**src/rtl/game_seq_ctrl.sv**
```systemverilog
// Round sequencer for the factorization game: times question/input/result
// phases, tracks scores and rounds, and declares WIN/LOSE at the target score.
module game_seq_ctrl #(
  parameter int Q_CYCLES   = 100,
  parameter int IN_CYCLES  = 1000,
  parameter int RES_CYCLES = 50,
  parameter int JDG_CYCLES = 16,
  parameter int WIN_SCORE  = 3
) (
  input  logic       CLK,
  input  logic       RST,
  input  logic       START,
  input  logic       QUE_OK,
  input  logic       DEC,
  input  logic       JUDGE_VALID,
  input  logic       JUDGE_OK,
  input  logic       OPP_DONE,
  output logic [3:0] STATE,
  output logic       NEXT_Q,
  output logic [2:0] MY_SCORE,
  output logic [2:0] OPP_SCORE,
  output logic [3:0] ROUND
);

  typedef enum logic [3:0] {
    IDLE     = 4'b0000,
    READY    = 4'b0010,
    QUESTION = 4'b0011,
    INPUT    = 4'b0100,
    JUDGE    = 4'b0101,
    DRAW     = 4'b0110,
    WRONG    = 4'b0111,
    GOOD     = 4'b1000,
    OUCH     = 4'b1001,
    WIN      = 4'b1010,
    LOSE     = 4'b1011
  } state_t;

  localparam int QW = $clog2(Q_CYCLES + 1);
  localparam int IW = $clog2(IN_CYCLES + 1);
  localparam int RW = $clog2(RES_CYCLES + 1);
  localparam int JW = $clog2(JDG_CYCLES + 1);

  localparam logic [QW-1:0] Q_LOAD   = QW'(Q_CYCLES - 1);
  localparam logic [IW-1:0] IN_LOAD  = IW'(IN_CYCLES);
  localparam logic [RW-1:0] RES_LOAD = RW'(RES_CYCLES - 1);
  localparam logic [JW-1:0] JDG_LOAD = JW'(JDG_CYCLES - 1);
  localparam logic [2:0]    WIN_SC   = 3'(WIN_SCORE);

  state_t        state_q, state_d;
  logic [QW-1:0] q_tmr_q, q_tmr_d;
  logic [IW-1:0] in_tmr_q, in_tmr_d, in_dec;
  logic [RW-1:0] res_tmr_q, res_tmr_d;
  logic [JW-1:0] jdg_tmr_q, jdg_tmr_d;
  logic [2:0]    my_score_q, my_score_d;
  logic [2:0]    opp_score_q, opp_score_d;
  logic [3:0]    round_q, round_d;
  logic          next_q_q, next_q_d;
  logic          opp_lat_q, opp_lat_d;

  assign in_dec = (in_tmr_q == '0) ? '0 : in_tmr_q - IW'(1);

  always_comb begin
    state_d     = state_q;
    q_tmr_d     = q_tmr_q;
    in_tmr_d    = in_tmr_q;
    res_tmr_d   = res_tmr_q;
    jdg_tmr_d   = jdg_tmr_q;
    my_score_d  = my_score_q;
    opp_score_d = opp_score_q;
    round_d     = round_q;
    next_q_d    = 1'b0;
    opp_lat_d   = opp_lat_q;

    case (state_q)
      IDLE: if (START) state_d = READY;
      READY: if (QUE_OK) begin
        state_d = QUESTION;
        q_tmr_d = Q_LOAD;
      end
      QUESTION: begin
        if (q_tmr_q == '0) begin
          state_d  = INPUT;
          in_tmr_d = IN_LOAD;
        end else begin
          q_tmr_d = q_tmr_q - QW'(1);
        end
      end
      INPUT: begin
        in_tmr_d = in_dec;
        if (OPP_DONE) opp_lat_d = 1'b1;
        if (DEC) begin
          state_d   = JUDGE;
          jdg_tmr_d = JDG_LOAD;
        end else if (OPP_DONE) begin
          state_d = OUCH;
        end else if (in_tmr_q <= IW'(1)) begin
          state_d = DRAW;
        end
      end
      JUDGE: begin
        in_tmr_d = in_dec;
        if (OPP_DONE) opp_lat_d = 1'b1;
        // A correct answer wins even if the opponent also finished meanwhile
        if (JUDGE_VALID) state_d = JUDGE_OK ? GOOD : WRONG;
        else if (jdg_tmr_q == '0) state_d = WRONG;
        else jdg_tmr_d = jdg_tmr_q - JW'(1);
      end
      WRONG: begin
        if (OPP_DONE) opp_lat_d = 1'b1;
        if (res_tmr_q == '0) begin
          if (opp_lat_q || OPP_DONE) state_d = OUCH;
          else if (in_tmr_q == '0)   state_d = DRAW;
          else                       state_d = INPUT;
        end else begin
          res_tmr_d = res_tmr_q - RW'(1);
        end
      end
      GOOD: begin
        if (res_tmr_q == '0) state_d = (my_score_q == WIN_SC) ? WIN : READY;
        else res_tmr_d = res_tmr_q - RW'(1);
      end
      OUCH: begin
        if (res_tmr_q == '0) state_d = (opp_score_q == WIN_SC) ? LOSE : READY;
        else res_tmr_d = res_tmr_q - RW'(1);
      end
      DRAW: begin
        if (res_tmr_q == '0) state_d = READY;
        else res_tmr_d = res_tmr_q - RW'(1);
      end
      WIN, LOSE: if (START) state_d = READY;
      default: state_d = IDLE;
    endcase

    // Entry actions are applied once, on the cycle the state changes
    if (state_d != state_q) begin
      case (state_d)
        READY: begin
          next_q_d  = 1'b1;
          opp_lat_d = 1'b0;
          if (state_q == IDLE || state_q == WIN || state_q == LOSE) begin
            my_score_d  = '0;
            opp_score_d = '0;
            round_d     = '0;
          end
        end
        GOOD: begin
          my_score_d = (my_score_q == 3'd7) ? 3'd7 : my_score_q + 3'd1;
          round_d    = round_q + 4'd1;
          res_tmr_d  = RES_LOAD;
        end
        OUCH: begin
          opp_score_d = (opp_score_q == 3'd7) ? 3'd7 : opp_score_q + 3'd1;
          round_d     = round_q + 4'd1;
          res_tmr_d   = RES_LOAD;
        end
        DRAW: begin
          round_d   = round_q + 4'd1;
          res_tmr_d = RES_LOAD;
        end
        WRONG: res_tmr_d = RES_LOAD;
        default: ;
      endcase
    end
  end

  always_ff @(posedge CLK or negedge RST) begin
    if (!RST) begin
      state_q     <= IDLE;
      q_tmr_q     <= '0;
      in_tmr_q    <= '0;
      res_tmr_q   <= '0;
      jdg_tmr_q   <= '0;
      my_score_q  <= '0;
      opp_score_q <= '0;
      round_q     <= '0;
      next_q_q    <= 1'b0;
      opp_lat_q   <= 1'b0;
    end else begin
      state_q     <= state_d;
      q_tmr_q     <= q_tmr_d;
      in_tmr_q    <= in_tmr_d;
      res_tmr_q   <= res_tmr_d;
      jdg_tmr_q   <= jdg_tmr_d;
      my_score_q  <= my_score_d;
      opp_score_q <= opp_score_d;
      round_q     <= round_d;
      next_q_q    <= next_q_d;
      opp_lat_q   <= opp_lat_d;
    end
  end

  assign STATE     = state_q;
  assign NEXT_Q    = next_q_q;
  assign MY_SCORE  = my_score_q;
  assign OPP_SCORE = opp_score_q;
  assign ROUND     = round_q;

endmodule

```
**config.mk**
```make
export PLATFORM = asap7
export DESIGN_NAME = game_seq_ctrl
export DESIGN_NICKNAME = d
export VERILOG_FILES = /design/src/rtl/game_seq_ctrl.sv
export SDC_FILE = /design/constraint.sdc
export NUM_CORES = 1
export LEC_CHECK = 0
export BUFFER_PORTS_ARGS = -buffer_cell BUFx2_ASAP7_75t_R
export CAP_MARGIN = 20
export CORE_MARGIN = 0.5
export CORE_UTILIZATION = 40
export CORNER = TC
export DETAILED_ROUTE_END_ITERATION = 16
export GPL_TIMING_DRIVEN = 0
export PLACE_DENSITY = 0.69
export SLEW_MARGIN = 5
export SYNTH_ARGS = -nofsm -noshare
export SYNTH_HDL_FRONTEND = slang
export SYNTH_SLANG_ARGS = --single-unit
```
**constraint.sdc**
```tcl
# times in ps, capacitances in fF
create_clock -name CLK -period 600 [get_ports CLK]
set_input_delay 60 -clock CLK [delete_from_list [all_inputs] [get_ports CLK]]
set_output_delay 60 -clock CLK [all_outputs]
set_load 2 [all_outputs]
```
### Word-level counts from Yosys, hierarchy flattened

Cells that the tools add are included.
W data, S select, Z words.

| storage, ports and cells | value |
|---|---|
| flip-flop bits (word level) | 44 |
| latch bits | 0 |
| memory bits (writable) | 0 |
| memory bits (read-only) | 0 |
| input port bits | 8 |
| output and inout port bits | 15 |
| word-level logic and storage cells | 116 |
| memories kept | 0 |

| operators by class | value |
|---|---|
| $add $sub $neg | 7 |
| $mul | 0 |
| div/mod/pow operators | 0 |
| order comparisons | 1 |
| eq/ne operators | 27 |
| shifts and indexed selects | 0 |
| multiplexer cells | 45 |
| bitwise logic cells | 0 |
| reductions and logical operators | 26 |

Operators by type and width:

| cell | number |
|---|---|
| $mux W4 | 17 |
| $pmux W4 S9 | 1 |
| $eq A4 B3 Y1 const B | 6 |
| $eq A4 B4 Y1 const B | 6 |
| $mux W6 | 4 |
| $mux W10 | 2 |
| $pmux W10 S2 | 1 |
| $mux W5 | 3 |
| $mux W7 | 2 |
| $ne A2 B2 Y1 const B | 7 |
| $pmux W7 S2 | 1 |
| $eq A4 B2 Y1 const B | 3 |
| $pmux W3 S2 | 2 |
| $reduce_and A3 Y1 | 4 |
| $reduce_bool A2 Y1 | 6 |
| $le A10 B1 Y1 const B | 1 |
| $logic_not A10 Y1 | 1 |
| $pmux W5 S2 | 1 |
| $sub A10 B1 Y10 const B | 1 |
| $mux W3 | 3 |
| $reduce_or A3 Y1 | 3 |
| $pmux W4 S2 | 1 |
| $reduce_or A4 Y1 | 2 |
| $logic_not A7 Y1 | 1 |
| 17 further kinds | 27 |

### Depth between registers and ports, before layout

Gate-level depths: netlist (run 1).

| logic depth | value |
|---|---|
| depth in word-level cells | 9 |
| gate-level depth with buffers | 11 |

### Least setup slack after synthesis (run 1)

OpenSTA, ideal clock, no wires.

| path | value |
|---|---|
| kind | register to register |
| from | reg state_q[2], in the netlist STATE[2] |
| to | reg round_q[2], in the netlist ROUND[2] |
| arrival | 361.2 ps |
| required time | 578.0 ps |
| setup slack | 216.8 ps |
| stages on the path, launching flop included | 11 |
| buffers on the path | 2 |
| clock period less this slack | 383.2 ps |
| path through | DFFASRHQNx1 > BUFx6f > NOR2x1 > AND3x2 > AO33x2 > OR4x1 > BUFx6f > NAND3x1 > OA31x2 > AO211x2 > AO32x1 |

| on the way | value |
|---|---|
| elaborated cells on any way between the ends | 37 |
| classes of those cells | 16 x eq/ne; 14 x mux; 7 x reduce/logical |

RTL lines:

| item | line | source |
|---|---|---|
| from (decl) | 50 | `state_t state_q, state_d;` |
| from (signal assigned) | 180 | `state_q <= state_d;` |
| $eq A4 B4 Y1 or $logic_not A4 Y1 (tied branches) | 75 | `case (state_q)` |
| $reduce_or A3 Y1 (no source line) | n/a |  |
| $pmux W4 S9 (*) | 75 |  |
| net state_d[3] | 50 |  |
| $eq A4 B3 Y1 or $eq A4 B4 Y1 (tied branches) | 137 | `case (state_d)` |
| $reduce_or A3 Y1 (no source line) | n/a |  |
| $reduce_bool A2 Y1 (no source line) | n/a |  |
| $reduce_and A3 Y1 (no source line) | n/a |  |
| to (signal assigned) | 187 | `round_q <= round_d;` |
| to (decl) | 57 | `logic [3:0] round_q, round_d;` |

The timed path passes the listed nets; every way through them passes the cells marked *.
A chain may end at the register's enable or synchronous reset.

### Final worst setup path (run 1)

| path | value |
|---|---|
| from | reg state_q[2], in the netlist STATE[2] |
| to | reg res_tmr_q[2] |

| on the way | value |
|---|---|
| word-level cells in the longest chain between the ends | 8 |
| elaborated cells on any way between the ends | 35 |
| classes of those cells | 15 x eq/ne; 16 x mux; 4 x reduce/logical |

RTL lines:

| item | line | source |
|---|---|---|
| $mux W4 | 97 | `end else if (in_tmr_q <= IW'(1)) begin` |
| $mux W4 | 95 | `end else if (OPP_DONE) begin` |
| $mux W4 | 92 | `if (DEC) begin` |
| $pmux W4 S9 | 75 |  |
| $eq A4 B3 Y1 or $eq A4 B4 Y1 (tied branches) | 137 |  |
| $reduce_or A4 Y1 (no source line) | n/a |  |
| $mux W6 | 137 |  |
| $mux W6 (*) | 136 | `if (state_d != state_q) begin` |
| net res_tmr_d[2] | 53 | `logic [RW-1:0] res_tmr_q, res_tmr_d;` |
| to (signal assigned) | 183 | `res_tmr_q <= res_tmr_d;` |
| to (decl) | 53 |  |

Marks and branches as above.

==> results of run 1 <==
layer usage:
| layer | GRT usage, % | wire length (um) | vias up |
|---|---|---|---|
| M7 | 0 | 0 | - |
| M6 | 0 | 0 | 0 |
| M5 | 1.48 | 15 | 0 |
| M4 | 1.64 | 61 | 19 |
| M3 | 15.0 | 404 | 156 |
| M2 | 18.9 | 335 | 1810 |
| M1 | - | - | 1262 |
placed cells by master, fill, tap and decap left out, types with 5 or more instances in the layout:
cell type    netlist  final
AO21x1            23     23
TIEHIx1            1     44
DFFASRHQNx1       44     44
AOI21x1           14     14
AND4x1            11     11
BUFx2              3     30
NOR2x1            22     22
BUFx6f             5      5
NAND2x1           20     20
AND3x1            24     24
INVx1             35     35
AO221x1            9      9
OR2x2              5      5
AND2x2            21     21
OA21x2            22     22
AO32x1             6      6
OR3x1             10     10
state kept, by name, summed over array words and instances (netlist names):
signal / count
OPP_SCORE: 3
NEXT_Q: 1
MY_SCORE: 3
res_tmr_q: 6
STATE: 4
ROUND: 4
q_tmr_q: 7
in_tmr_q: 10
opp_lat_q: 1
jdg_tmr_q: 5
stage by stage:
stage / instance area, um2 / std cells / hold slack, ps / power (mW) / setup WS (ps)
floorplan: 46.6 / 369 / 38.8 / 0.251 / 217
detailed placement: 50.5 / 469 / 60.2 / 0.281 / 192
CTS: 51.2 / 476 / 31.0 / 0.326 / 187
finish: 51.2 / 476 / 32.1 / 0.324 / 184
global placement: 50.5 / 469 / 58.9 / 0.279 / 193
global route: 51.2 / 476 / 30.2 / 0.338 / 169
power groups by stage:
stage          clock network [mW]  registers [mW]  logic (mW)
2_1_floorplan                   0           0.108       0.143
3_3_place_gp                    0           0.110       0.169
3_5_place_dp                    0           0.110       0.171
4_1_cts                    0.0471           0.108       0.171
5_1_grt                    0.0491           0.109       0.180
6_report                   0.0457           0.108       0.171
cell type report:
| cell class | instances | area [um2] | share of cell area [%] |
|---|---|---|---|
| Buffer | 12 | 1.33 | 2.59 |
| Clock buffer | 7 | 0.714 | 1.40 |
| Inverter | 39 | 1.76 | 3.45 |
| Multi-Input combinational cell | 230 | 24.9 | 48.6 |
| Sequential cell | 44 | 16.7 | 32.6 |
| Tap cell | 78 | 2.27 | 4.44 |
| Tie cell | 44 | 1.92 | 3.76 |
| Timing Repair Buffer | 22 | 1.60 | 3.13 |
path summary, 6_finish.rpt:
kind                       cells past startpoint   startpoint  slack [ps]      endpoint
max                                            9     STATE[2]         184  res_tmr_q[2]
min                                            3  JUDGE_VALID          32  jdg_tmr_q[4]
max reg2reg                                    9     STATE[2]         184  res_tmr_q[2]
min reg2reg                                    1  in_tmr_q[9]          57   in_tmr_q[8]
max in group asynchronous                      1          RST         524   in_tmr_q[2]
min in group asynchronous                      1          RST          39    q_tmr_q[5]
cell families (layout without fill, tap and decap cells):
| family | after synthesis | count (layout) |
|---|---|---|
| AND/OR/NAND/NOR | 134 | 134 |
| AO/OA/AOI/OAI | 92 | 92 |
| buffers and inverters | 51 | 80 |
| flip-flops | 44 | 44 |
| XOR/XNOR | 4 | 4 |
| other | 1 | 44 |
critical path, cell delays in order (launching register included):
cell and delay, ps:
DFFASRHQNx1 85, BUFx6f 34, NOR2x1 23, AND3x2 40, AO32x1 28, AOI221x1 46
AO21x1 41, AO21x1 35, NAND2x1 35, OA21x2 29
==> impl_results.md, run 1 <==
* Hold Violations, Final at 0
* Hpwl dp at 618 um
* Internal Power at 0.184 mW
* Crit path capture type: flop
* Slew margin rel. at 40.3%
* Syn Inst Count at 326
* Clk pin slew, worst setup/hold paths at 40 ps
* Mapped cell area at 44.7 um2
* Postcts setup bufs at 0
* Initial DRC Count at 81
* CTS Buf Count at 5
* PortBufs at 22
* I/O Pins at 23
* Core Area at 111 um2
* TritonRoute pass-1 iters at 4
* Pwr/cell area at 6340 nW/um2
* Tcrit/Tclk final at 69.3%
* Max Cap Violations at 0
* Register area share after synthesis at 37.3%
* Synthesized area per cell at 0.137 um2
* Seq cells post-synth at 44
* Largest net degree at the start of global routing at 45
* Fmax at 2.41 GHz
* Per-cell routed wire length at 1.72 um
* Post-synthesis adder-cell area fraction at 0%
* Startpoint types: flop
* CTS Hold Bufs at 0
* Vias in the first global route at 2891
* Synthesis Warnings at 1
* Ranking of synthesized cells by area: DFFASRHQNx1 (37%), OA21x2 (5.0%), AND3x1 (4.7%)
* Top-count cell post-synth: DFFASRHQNx1
* NetSw at 0.141 mW
* Clock skew at 6.45 ps
* Synth top cells by count: DFFASRHQNx1 (44), INVx1 (35), AND3x1 (24), AO21x1 (23)
* Final Core Density at 46.2%
* Simple-gate portion of the synthesized area at 29.2%
* Setup TNS at 0 ps
* ANT cells at 0
* CTS root buffer: BUFx2
* GRT Overall Usage at 7.56%
* DIE WIDTH at 11.6 um
* Die outline height at 11.6 um
* Register share of total power at 33.2%
* Combinational Power Share at 52.7%
* Hold Crit Class: primary input to flop
* VDD IR max at 2.59 mV
* DRC at 0
* Htree depth at 2
* Crit path kind: flop to flop
* CP required at 639 ps
* Compound-gate portion of the synthesized area at 25.0%
* Unrepaired setup endpoints after global routing: false
* Predominant post-synthesis flop cell: DFFASRHQNx1
* Sink Count at 44
* Pleak at 41.5 nW
* Status: completed
* First-pass GRT wire length at 1350 um
* Net Sw Frac at 43.4%
* Slew Limit Fails at 0
* Min cycle time layout at 416 ps
* Share of layout cells above drive strength 1 at 28.4%
* Final setup viols at 0
* Netlist cell types at 42
* Clk Latency, worst-skew pair at 55 ps
* Vias/cell at 6.82
* Post-layout nets at 406
* Synth area leader: DFFASRHQNx1
* Cts repair resizes at 0
* FILL cells at 560
* Worst slew pin tran at 191 ps
* XOR/XNOR Fraction of Synth Area at 1.43%
* Worst Path Max Fanout at 10
* CTS tree: done
* Clock buffer depth at 2
* Clk network pwr share at 14.1%
* FP Rows at 39
* Main combinational cell family by area after synthesis: simple AND/OR/NAND/NOR gates
* GPL Wtd Cong at 0.558
* Synth top area share at 37.3%
* Final wirelength at 817 um
* Via count at 3247
* Die footprint at 134 um2
* GR Overflow Total at 0
* Async set-reset flop share out of synthesis at 100%
* Starting density of the core at 40.3%
* Area grow syn2layout at 14.5%
* Post-DRT Antenna Nets at 0
* Worst EP arrival at 454 ps
Note: power is estimated with default switching activity, not from simulation.
==> inputs of run 2 (changes only) <==
- ABC_AREA: not set -> 1
- clock period: 600 -> 400 ps (I/O delays scaled with it)
==> impl_results.md, run 2 <==
* Status: completed
* Die footprint at 145 um2
* Startpoint types: flop
* First-pass GRT wire length at 1440 um
* Slew Limit Fails at 0
* Final setup viols at 0
* Worst EP arrival at 426 ps
* Most frequent cells in the layout: INVx1 (61), DFFASRHQNx1 (44), TIEHIx1 (44)
* Seq cells post-synth at 44
* Register area share after synthesis at 34.1%
* Top-count cell post-synth: INVx1
* Non-Filler Instances at 554
* I/O Pins at 23
* GR Overflow Total at 0
* Final Core Density at 48.8%
* Mapped cell area at 48.9 um2
* Synthesis Warnings at 1
* CTS Buf Count at 5
* Initial DRC Count at 71
* Area of the multi-input gates at 28.8 um2
* Largest net degree at the start of global routing at 45
* Sink Count at 44
* FP Rows at 40
* Worst Path Max Fanout at 5
* Synth top cells by count: INVx1 (62), NAND2x1 (49), DFFASRHQNx1 (44), NOR2x1 (43), OAI21x1 (37)
* Area grow syn2layout at 18.6%
* Max Cap Violations at 0
* Clk pin slew, worst setup/hold paths at 24 ps
* Hold Violations, Final at 0
* Setup TNS at 0 ps
* Worst slew pin tran at 196 ps
* Final wirelength at 861 um
* PortBufs at 22
* Die outline height at 12.1 um
* Critical Path Start: res_tmr_q[2]
* ANT cells at 0
* FILL cells at 620
* Min cycle time layout at 387 ps
* Largest register by flop count: in_tmr_q
* Fmax at 2.59 GHz
* Core Area at 119 um2
* Tcrit/Tclk final at 96.7%
* TritonRoute pass-1 iters at 4
* Synth area leader: DFFASRHQNx1
* Biggest registers after layout: in_tmr_q: 10 flops, q_tmr_q: 7 flops, res_tmr_q: 6 flops
* CTS Hold Bufs at 0
* Async set-reset flop share out of synthesis at 100%
* Syn Inst Count at 380
* Reg2reg start: res_tmr_q[2]
* Share of layout cells above drive strength 1 at 24.5%
* Post-layout nets at 481
* Commonest non-fill, non-tap cell in the layout: INVx1
* Total power at 0.583 mW
* DRC at 0
* Crit path kind: flop to flop
* Starting density of the core at 41.1%
* Placed Cells at 525
* Number of flip-flops in the largest register at 10
* CP required at 439 ps
* Vias/cell at 6.24
* Ranking of synthesized cells by area: DFFASRHQNx1 (34%), OAI21x1 (8.8%), NAND2x1 (8.8%)
* GPL Wtd Cong at 0.602
* Crit path capture type: flop
* M4 wire len at 49 um
* VDD IR max at 3.35 mV
* Synthesized area per cell at 0.129 um2
* CTS tree: done
* Per-cell routed wire length at 1.55 um
* Pleak at 47.2 nW
* CTS root buffer: BUFx4
* Netlist cell types at 38
* M3 WL at 450 um
* DIE WIDTH at 12.1 um
* Clock skew at 4.01 ps
* Hold Crit Class: primary input to async pin
* Via count at 3457
* GRT Overall Usage at 7.49%
* Reg area at 16.7 um2
* Htree depth at 2
* Hpwl dp at 677 um
* Slew margin rel. at 38.6%
* Predominant post-synthesis flop cell: DFFASRHQNx1
* Clock buffer depth at 2
* Wl on M2 at 350 um
* Synth top area share at 34.1%
* Pwr/cell area at 10100 nW/um2
* Clk Latency, worst-skew pair at 58 ps
* Vias in the first global route at 3242
* Post-DRT Antenna Nets at 0
run 2: repair_timing:
item | 4_1_cts | 5_1_grt
setup endpoints to repair | 17 | 18
resized for setup | 2 | 8
pin swaps | 1 | 9
hold endpoints to repair | 0 | 0
cloned | 0 | 0
setup buffers | 6 | 15
run 2: cell type report:
cell class | instances | share of cell area, %
multi-input combinational | 260 | 49.6
sequential | 44 | 28.8
timing repair buffer | 43 | 5.93
inverter | 71 | 5.86
tap | 80 | 4.02
tie | 44 | 3.32
buffer | 4 | 1.16
clock buffer | 7 | 1.13
clock inverter | 1 | 0.176
run 2: logic make-up (layout without fill, tap and decap cells):
family | Yosys count | in the layout | synth area share (%)
buf+inv | 75 | 126 | 8.29
other cells | 1 | 44 | 0.0894
flops | 44 | 44 | 34.1
simple gates | 158 | 158 | 33.6
xor+xnor | 6 | 6 | 2.00
compound gates | 96 | 96 | 21.9
run 2: report_power, final:
group | internal, mW | switching [mW] | leakage (nW)
sequential | 0.131 | 0.0215 | 7.24
combinational | 0.132 | 0.227 | 39.1
clock | 0.0292 | 0.0427 | 0.861
run 2: metal layers:
| metal | vias to the layer above | track usage, % | part of all wire [%] |
|---|---|---|---|
| M1 | 1358 | - | - |
| M2 | 1952 | 17.7 | 41 |
| M3 | 134 | 15.6 | 52 |
| M4 | 13 | 1.58 | 5.7 |
| M5 | 0 | 1.46 | 1.2 |
| M6 | 0 | 0 | 0 |
| M7 | - | 0 | 0 |
run 2: worst paths after layout:
kind	slack [ps]	to	depth (start not counted)
setup / recovery	13	opp_lat_q	13
max in group asynchronous	344	opp_lat_q	1
hold reg to reg	55	MY_SCORE[2]	1
min in group CLK	35	STATE[2]	4
setup reg to reg	13	opp_lat_q	13
hold / removal	17	jdg_tmr_q[2]	1
run 2: per-stage QoR:
stage               cell area [um2]  hold slack (ps)  setup slack (ps)
finish                         58.0             16.8              13.3
global route                   58.0             22.2             -1.89
CTS                            56.1             20.9              1.20
detailed placement             54.7             56.7             -37.8
global placement               54.7             55.9             -35.1
floorplan                      50.8             18.8              1.61
run 2: worst max-delay path, stage by stage (launching register included):
cell and delay [ps]:
DFFASRHQNx1 80, NAND2x2 32, NOR2x1 31, NAND2x2 32, NOR2x1 17, NOR2x1 18
AND2x2 29, NAND2x2 12, NOR2x1 13, OAI21x1 17, NOR2x2 23, BUFx3 30
NOR2x2 14, AOI21x1 16
==> inputs of run 3 (changes only) <==
- clock period: 400 -> 500 ps (I/O delays scaled with it)
==> impl_results.md, run 3 (same netlist as run 2, synthesis figures left out) <==
* Clock skew at 4.24 ps
* Vias in the first global route at 3211
* FP Rows at 40
* Min cycle time layout at 443 ps
* Number of flip-flops in the largest register at 10
* DIE WIDTH at 12.1 um
* Final Core Density at 46.6%
* Area grow syn2layout at 13.4%
* Clk Latency, worst-skew pair at 58 ps
* Setup TNS at 0 ps
* CTS root buffer: BUFx4
* Pwr/cell area at 7820 nW/um2
* Worst slew pin tran at 196 ps
* Fmax at 2.26 GHz
* Starting density of the core at 41.1%
* Die footprint at 145 um2
* Post-layout nets at 460
* Startpoint types: flop
* Share of layout cells above drive strength 1 at 18.8%
* Postcts setup bufs at 0
* Post-DRT Antenna Nets at 0
* Placed Cells at 525
* VDD IR max at 2.36 mV
* Vias/cell at 6.33
* Hpwl dp at 677 um
* Largest register by flop count: in_tmr_q
* M3 WL at 436 um
* GR Overflow Total at 0
* Most frequent cells in the layout: INVx1 (62), NAND2x1 (49), DFFASRHQNx1 (44), TIEHIx1 (44), NOR2x1 (43)
* Worst EP arrival at 483 ps
* ANT cells at 0
* TritonRoute pass-1 iters at 3
* Sink Count at 44
* CP required at 540 ps
* CTS Buf Count at 5
* Max Cap Violations at 0
* CP dominant cell by count: NOR2x2
* GPL Wtd Cong at 0.602
* Initial DRC Count at 44
* Grt M4 use at 1.58%
* Wl on M2 at 350 um
* Htree depth at 2
* M4 wire len at 52 um
* Biggest registers after layout: in_tmr_q: 10 flops, q_tmr_q: 7 flops, res_tmr_q: 6 flops
* GRT Overall Usage at 7.41%
* Via count at 3374
* Pleak at 43.4 nW
* Per-cell routed wire length at 1.59 um
* Unrepaired setup endpoints after global routing: false
* Clk pin slew, worst setup/hold paths at 25 ps
* Reg2reg start: q_tmr_q[1]
* GR Util M3 at 15.4%
* Crit path capture type: flop
* Commonest non-fill, non-tap cell in the layout: INVx1
* DRC at 0
* Clock buffer depth at 2
* Worst Path Max Fanout at 10
* Crit path largest cell delay at 79 ps
* Hold Crit Class: primary input to async pin
* Reg area at 16.7 um2
* Hold Violations, Final at 0
* PortBufs at 22
* Min Hold Slack at 26.7 ps
* Critical Path Start: q_tmr_q[1]
* GRT busiest layer: M2
* I/O Pins at 23
* CTS Hold Bufs at 0
* Status: completed
* Tcrit/Tclk final at 88.5%
* First-pass GRT wire length at 1430 um
* FILL cells at 628
* M2 global-route usage at 17.6%
* Largest net degree at the start of global routing at 45
* Area of the multi-input gates at 28.1 um2
* CTS tree: done
* Crit path kind: flop to flop
* Slew Limit Fails at 0
* Non-Filler Instances at 533
* Crit-path cells: NAND2x1 > NOR3x2 > AOI21x1 > NOR2x2 > NAND3x2 > XOR2x1 > OAI21x1 > NOR2x2 > INVx5 > NAND2x2 > INVx4 > NOR2x2
* Die outline height at 12.1 um
* Core Area at 119 um2
* Final wirelength at 850 um
* Slew margin rel. at 38.9%
* Slowest CP cell: DFFASRHQNx1
* Final setup viols at 0
* Cts repair resizes at 0
run 3: critical path: cells and delay by family, from the launching register on:
kind | cells | cell delay, ps
AOI/OAI and AO/OA | 2 | 59
DFF | 1 | 79
buffers and inverters | 2 | 32
and+or+nand+nor | 7 | 219
xor gates and xnor gates | 1 | 29
run 3: routing by layer:
layer	part of all wire (%)	vias up
M2	41	1919
M1	-	1318
M5	1.2	0
M4	6.1	13
M6	0	0
M3	51	124
M7	0	-
run 3: final cells by class:
| type | count | area share [%] |
|---|---|---|
| Multi-Input combinational cell | 260 | 50.7 |
| Sequential cell | 44 | 30.1 |
| Inverter | 71 | 6.10 |
| Tap cell | 80 | 4.20 |
| Tie cell | 44 | 3.47 |
| Timing Repair Buffer | 22 | 2.89 |
| Buffer | 4 | 1.21 |
| Clock buffer | 7 | 1.18 |
| Clock inverter | 1 | 0.184 |
run 3: report_power, final:
part | switching (mW) | internal (mW) | leakage [nW] | total [mW]
clock network | 0.0344 | 0.0234 | 0.861 | 0.0577
registers | 0.0179 | 0.104 | 7.24 | 0.122
logic | 0.172 | 0.0820 | 35.3 | 0.254
run 3: path summary, 6_finish.rpt:
| check | slack [ps] | cells after the start | end |
|---|---|---|---|
| max | 57 | 12 | res_tmr_q[2] |
| min | 27 | 1 | jdg_tmr_q[2] |
| max reg2reg | 57 | 12 | res_tmr_q[2] |
| min reg2reg | 55 | 1 | MY_SCORE[2] |
| max in group asynchronous | 434 | 1 | opp_lat_q |
| min in group CLK | 44 | 4 | q_tmr_q[5] |
run 3: per-stage QoR:
step	total power [mW]	worst slack (ps)	instance area, um2
after floorplan	0.342	102	50.8
after global placement	0.377	64.9	54.7
after detailed placement	0.380	62.2	54.7
after CTS	0.437	56.7	55.5
after global routing	0.452	37.6	55.5
final	0.434	57.3	55.5
